$ cat config.mk
export PLATFORM = asap7
export DESIGN_NAME = hist_acq_sequencer
export DESIGN_NICKNAME = d
export VERILOG_FILES = /design/src/rtl/hist_acq_sequencer.sv
export SDC_FILE = /design/constraint.sdc
export NUM_CORES = 1
export LEC_CHECK = 0
export BUFFER_PORTS_ARGS = -buffer_cell BUFx2_ASAP7_75t_R
export CORE_UTILIZATION = 46
export CORNER = TC
export CTS_CLUSTER_SIZE = 28
export DETAILED_ROUTE_END_ITERATION = 10
export PLACE_DENSITY = 0.87
export SLEW_MARGIN = 20
export SYNTH_ARGS = -nofsm -noshare
export SYNTH_HDL_FRONTEND = slang
export SYNTH_SLANG_ARGS = --single-unit
$ cat constraint.sdc
# times in ps, capacitances in fF
create_clock -name clk -period 430 [get_ports clk]
set_clock_uncertainty 10 [all_clocks]
set_input_delay 64.5 -clock clk [delete_from_list [all_inputs] [get_ports clk]]
set_output_delay 64.5 -clock clk [all_outputs]
set_load 0.5 [all_outputs]
$ cat src/rtl/hist_acq_sequencer.sv
// Time-division scheduler that serialises pixel TDC samples into the histogram builder, coarse pass then fine pass.
// Optional stall timeout with pixel skip is enabled by defining HSEQ_TIMEOUT_EN.
module hist_acq_sequencer #(
  parameter  int NPIX     = 4,
  parameter  int NP       = 12,
  parameter  int DATA_NUM = 2,
  parameter  int ACQ_NUM  = 16,
  parameter  int TIMEOUT  = 255,
  localparam int PW       = (NPIX > 1) ? $clog2(NPIX) : 1
) (
  input  logic               clk,
  input  logic               res,
  input  logic               start,
  input  logic               abort,
  input  logic [NPIX-1:0]    req,
  input  logic [NPIX*NP-1:0] data_in,
  output logic [NPIX-1:0]    ack,
  output logic               hb_wr_en,
  output logic [NP-1:0]      hb_data,
  output logic [PW-1:0]      hb_pixel,
  output logic               hb_pass,
  output logic               hb_clear,
  input  logic               hb_peak_done,
  output logic               busy,
  output logic               done,
  output logic               err
);

  localparam int SW = (DATA_NUM > 1) ? $clog2(DATA_NUM) : 1;
  localparam int AW = (ACQ_NUM > 1) ? $clog2(ACQ_NUM) : 1;

  localparam logic [SW-1:0] SMP_LAST = SW'(DATA_NUM - 1);
  localparam logic [PW-1:0] PIX_LAST = PW'(NPIX - 1);
  localparam logic [AW-1:0] ACQ_LAST = AW'(ACQ_NUM - 1);

  typedef enum logic [2:0] {
    S_IDLE,
    S_CLEAR,
    S_ACQ,
    S_WAIT_PEAK,
    S_DONE
  } state_t;

  state_t        state, state_next;
  logic [SW-1:0] smp;
  logic [PW-1:0] pix;
  logic [AW-1:0] acq;
  logic          take;
  logic          skip;
  logic          adv_pix;
  logic          last_slot;

`ifdef HSEQ_TIMEOUT_EN
  localparam int TW = $clog2(TIMEOUT + 1);
  localparam logic [TW-1:0] STALL_LAST = TW'(TIMEOUT - 1);
  logic [TW-1:0] stall_cnt;
`endif

  assign last_slot = (pix == PIX_LAST) && (acq == ACQ_LAST);
  assign adv_pix   = (take && (smp == SMP_LAST)) || skip;

  // NOTE: every signal driven here gets a default first so no path leaves it unassigned and infers a latch.
  always_comb begin
    state_next = state;
    ack        = '0;
    take       = 1'b0;
    skip       = 1'b0;
    case (state)
      S_IDLE: if (start) state_next = S_CLEAR;
      S_CLEAR: state_next = S_ACQ;
      S_ACQ: begin
        ack[pix] = req[pix];
        take     = req[pix];
`ifdef HSEQ_TIMEOUT_EN
        skip     = !req[pix] && (stall_cnt == STALL_LAST);
`endif
        if ((take && (smp == SMP_LAST) && last_slot) || (skip && last_slot))
          state_next = S_WAIT_PEAK;
      end
      S_WAIT_PEAK: if (hb_peak_done) state_next = hb_pass ? S_DONE : S_CLEAR;
      S_DONE: state_next = S_IDLE;
      default: state_next = S_IDLE;
    endcase
    // Abort suppresses the grant as well, so no pixel loses a sample that would never be written.
    if (abort) begin
      state_next = S_IDLE;
      ack        = '0;
      take       = 1'b0;
      skip       = 1'b0;
    end
  end

  // NOTE: sequential state uses non-blocking assignments so every register samples pre-edge values.
  always_ff @(posedge clk or negedge res) begin
    if (!res) begin
      state <= S_IDLE;
      smp   <= '0;
      pix   <= '0;
      acq   <= '0;
    end else begin
      state <= state_next;
      if (abort || state == S_CLEAR) begin
        smp <= '0;
        pix <= '0;
        acq <= '0;
      end else begin
        if (take && smp != SMP_LAST) smp <= smp + 1'b1;
        else if (adv_pix)            smp <= '0;
        if (adv_pix) begin
          if (pix == PIX_LAST) begin
            pix <= '0;
            acq <= (acq == ACQ_LAST) ? '0 : acq + 1'b1;
          end else begin
            pix <= pix + 1'b1;
          end
        end
      end
    end
  end

  always_ff @(posedge clk or negedge res) begin
    if (!res) begin
      hb_wr_en <= 1'b0;
      hb_data  <= '0;
      hb_pixel <= '0;
    end else begin
      hb_wr_en <= take;
      if (take) begin
        hb_data  <= data_in[int'(pix)*NP +: NP];
        hb_pixel <= pix;
      end
    end
  end

  always_ff @(posedge clk or negedge res) begin
    if (!res) begin
      hb_pass <= 1'b0;
    end else if (abort || state == S_DONE || (state == S_IDLE && start)) begin
      hb_pass <= 1'b0;
    end else if (state == S_WAIT_PEAK && hb_peak_done && !hb_pass) begin
      hb_pass <= 1'b1;
    end
  end

`ifdef HSEQ_TIMEOUT_EN
  always_ff @(posedge clk or negedge res) begin
    if (!res) begin
      stall_cnt <= '0;
      err       <= 1'b0;
    end else begin
      stall_cnt <= (state == S_ACQ && !take && !skip && !abort) ? stall_cnt + 1'b1 : '0;
      if (state == S_IDLE && start && !abort) err <= 1'b0;
      else if (skip)                          err <= 1'b1;
    end
  end
`else
  assign err = 1'b0;
`endif

  assign hb_clear = (state == S_CLEAR);
  assign busy     = (state != S_IDLE);
  assign done     = (state == S_DONE);

endmodule

==> impl_metrics.json <==
{
  "status": "finished, final reports clean",
  "synth_top_cells_by_count": "AO21x1, AND2x2, DFFASRHQNx1, INVx1, OA211x2",
  "io_pins": 81,
  "routabilityCongestion": 0.572,
  "grt_pass1_wl_microns": 932,
  "port-buffer-count": 79,
  "row_count": 27,
  "m4WireLength_microns": 77,
  "start_kind": "flip-flop",
  "grt_setup_unrepaired": "false",
  "crit_path_end_kind": "output port",
  "cts.path.max_buffers": 2,
  "core_area_sq_um": 55.1,
  "total_leakage_power_nw": 26.5,
  "cts.reportedPaths.clkPinSlew_ps": 44,
  "crit_arrival_ps": 327,
  "post_synth.cell_area_avg_sq_um": 0.124,
  "synth_cell_types": 32,
  "clock_sink_count": 26,
  "die_h_microns": 9.59,
  "grt.total_usage_pct": 7.81,
  "yosys_warnings": 1,
  "gr-total-overflow": 0,
  "share_of_post_route_cells_with_drive_strength_above_1_pct": 54.3,
  "synthSimpleGateAreaFrac_pct": 24.1,
  "final.period_utilization_pct": 93.3,
  "holdCritPathClass": "in2reg",
  "die-area_sq_um": 91.9,
  "critPathMaxFanout": 22,
  "placement.setup.worst_slack_ps": 64.7,
  "final_period_minus_worst_setup_slack_ps": 401,
  "finalSetupTns_ps": 0,
  "clk-insertion-delay-late_ps": 50,
  "drt-vias-per-instance": 6.02,
  "synth-seq-cells": 26,
  "p_sw_uw": 82.7,
  "drc": 0,
  "synth-xor-area-share_pct": 1.21,
  "synth.largest_area_cell": "DFFASRHQNx1",
  "internal-power_uw": 171,
  "critical_path_class": "reg2out",
  "timing.critical_path.required_ps": 356,
  "yosys.cell_count.top_type": "AO21x1",
  "place.detailed.hpwl_microns": 477,
  "dr_total_vias": 2198,
  "m2_wire_length_microns": 213,
  "synth-compound-area-share_pct": 26.3,
  "ctsRootBufferMaster": "BUFx2",
  "drt-initial-drc-count": 59,
  "grt_start_max_net_pins": 30,
  "synth_comb_area_leader": "compound AO/OA/AOI/OAI gates",
  "sequentialPowerShare_pct": 38.7,
  "antenna_cells": 0,
  "max_slew.worst_pin.slew_ps": 116,
  "routed-wl-m3_microns": 232,
  "critical_path.n_buffers_inverters": 3,
  "yosysSeqAreaShare_pct": 37.2,
  "yosys-top-cells-area": "DFFASRHQNx1, AO21x1, AND2x2",
  "post_synth_inst_count": 213,
  "cts_tree": "built",
  "first_global_vias": 2138,
  "vdd_drop_max_mv": 2.15,
  "slowest_delay_ps": 83,
  "max_freq_ghz": 2.49,
  "critical_path.cell_chain": "INVx3, OA211x2, OR3x2, INVx5, AND3x1, BUFx2",
  "number_of_max_cap_violations": 0,
  "timing.final.ws_setup_ps": 28.9,
  "start_util_pct": 48.1,
  "layout_overhead_on_the_synthesized_area_pct": 29.3,
  "postSynth.asyncResetShare_pct": 100,
  "dieWidth_microns": 9.59,
  "flip_flop_cell_with_the_highest_count_after_synthesis": "DFFASRHQNx1",
  "p_per_area_nw_per_um2": 7410,
  "dp_cells": 359,
  "fillers": 329,
  "power.switching_fraction_pct": 32.6,
  "cts-htree-levels": 1,
  "cts_made_buffers": 3,
  "final_core_util_pct": 62.1,
  "cp_top_family": "flip-flops",
  "drtAntennaViolNets": 0,
  "finalHoldViolations": 0,
  "hold_slack_ps": 12.8,
  "layout.cells.non_filler": 365,
  "power.clock.fraction_pct": 14.1,
  "crit_path_slowest_cell": "DFFASRHQNx1",
  "finalSetupViolCount": 0,
  "netlist.area_leader.share_pct": 37.2,
  "final_nets": 369,
  "mappedNetlistArea_sq_um": 26.5,
  "slew_headroom_pct": 63.9,
  "first_pass_detailed_route_iteration_total": 4,
  "wl_per_cell_microns": 1.59,
  "report.final.slew_viol_count": 0,
  "drt_wl_total_microns": 580,
  "arithmetic_cell_share_of_the_synthesized_area_counting_full_adders_half_adders_and_majority_gates_pct": 0,
  "power.combinational.fraction_pct": 47.2
}
[power by group through the flow]
stage               Clock (mW)  Combinational [mW]  Sequential, mW
finish                  0.0358               0.120          0.0983
global route            0.0384               0.127          0.0993
CTS                     0.0365               0.120          0.0984
detailed placement           0               0.119           0.101
global placement             0               0.119           0.100
floorplan                    0              0.0829          0.0975
[layer usage]
metal / up-vias / part of all wire [%] / track usage (%)
M2: 1100 / 37 / 18.1
M6: 0 / 0 / 0
M3: 167 / 40 / 13.7
M4: 50 / 13 / 3.10
M1: 881 / - / -
M5: 0 / 9.7 / 3.86
M7: - / 0 / 0
[final cells by class]
class                      count  area [sq um]  area share, %
sequential                    26          9.86           28.8
timing repair buffer          84          6.20           18.1
tap                           54          1.57           4.60
clock buffer                   4         0.394           1.15
inverter                      29          1.37           4.00
multi-input combinational    141          13.7           39.9
tie                           27          1.18           3.45
[timing repair]
item / 4_1_cts / 5_1_grt
hold buffers: 0 / 0
gates resized for setup: 0 / 1
setup buffers: 0 / 2
setup endpoints to repair: 0 / 4
[state kept, by name, summed over array words and instances, names as in the netlist]
register  count
hb_data      12
acq           4
state         3
hb_pixel      2
pix           2
hb_pass       1
hb_wr_en      1
smp           1
[cells in the final DEF, fill, tap and decap left out, types with 2 or more instances in the layout]
cell	netlist	routed
AND3x1	8	8
TIEHIx1	1	26
NOR2x1	2	2
AND2x2	28	28
OA211x2	18	18
OAI21x1	4	4
AO21x2	10	10
OR3x1	5	5
BUFx2	10	82
OR4x1	3	3
OR2x2	15	15
OR5x1	3	3
DFFASRHQNx1	26	26
BUFx3	1	5
INVx1	26	26
NAND2x1	4	4
AO21x1	29	29
OA21x2	3	3
AOI21x1	2	2
[logic make-up (layout without fill, tap and decap cells)]
| kind of cell | count (synthesis) | after routing |
|---|---|---|
| simple gates | 71 | 71 |
| compound gates | 68 | 68 |
| buf+inv | 44 | 117 |
| flops | 26 | 26 |
| other cells | 2 | 27 |
| xor+xnor | 2 | 2 |
[through the flow]
stage	power [mW]	instance area, sq um
global placement	0.219	33.7
CTS	0.255	34.1
detailed placement	0.220	33.7
global route	0.264	34.2
finish	0.254	34.2
floorplan	0.180	27.6
[final timing paths]
check                                       start                     end  slack (ps)  depth (start not counted)
min                                         abort     hb_pass$_DFFE_PN0P_          13                          2
min in group asynchronous                     res     hb_pass$_DFFE_PN0P_          13                          1
max in group asynchronous                     res  hb_data[0]$_DFFE_PN0P_         366                          1
max                            pix[1]$_DFFE_PN0P_                  ack[1]          29                          6
min reg2reg                hb_data[3]$_DFFE_PN0P_  hb_data[3]$_DFFE_PN0P_          59                          2
max reg2reg                    pix[0]$_DFFE_PN0P_  hb_data[0]$_DFFE_PN0P_         101                          6
No activity file was read; power rests on OpenSTA's default activity.
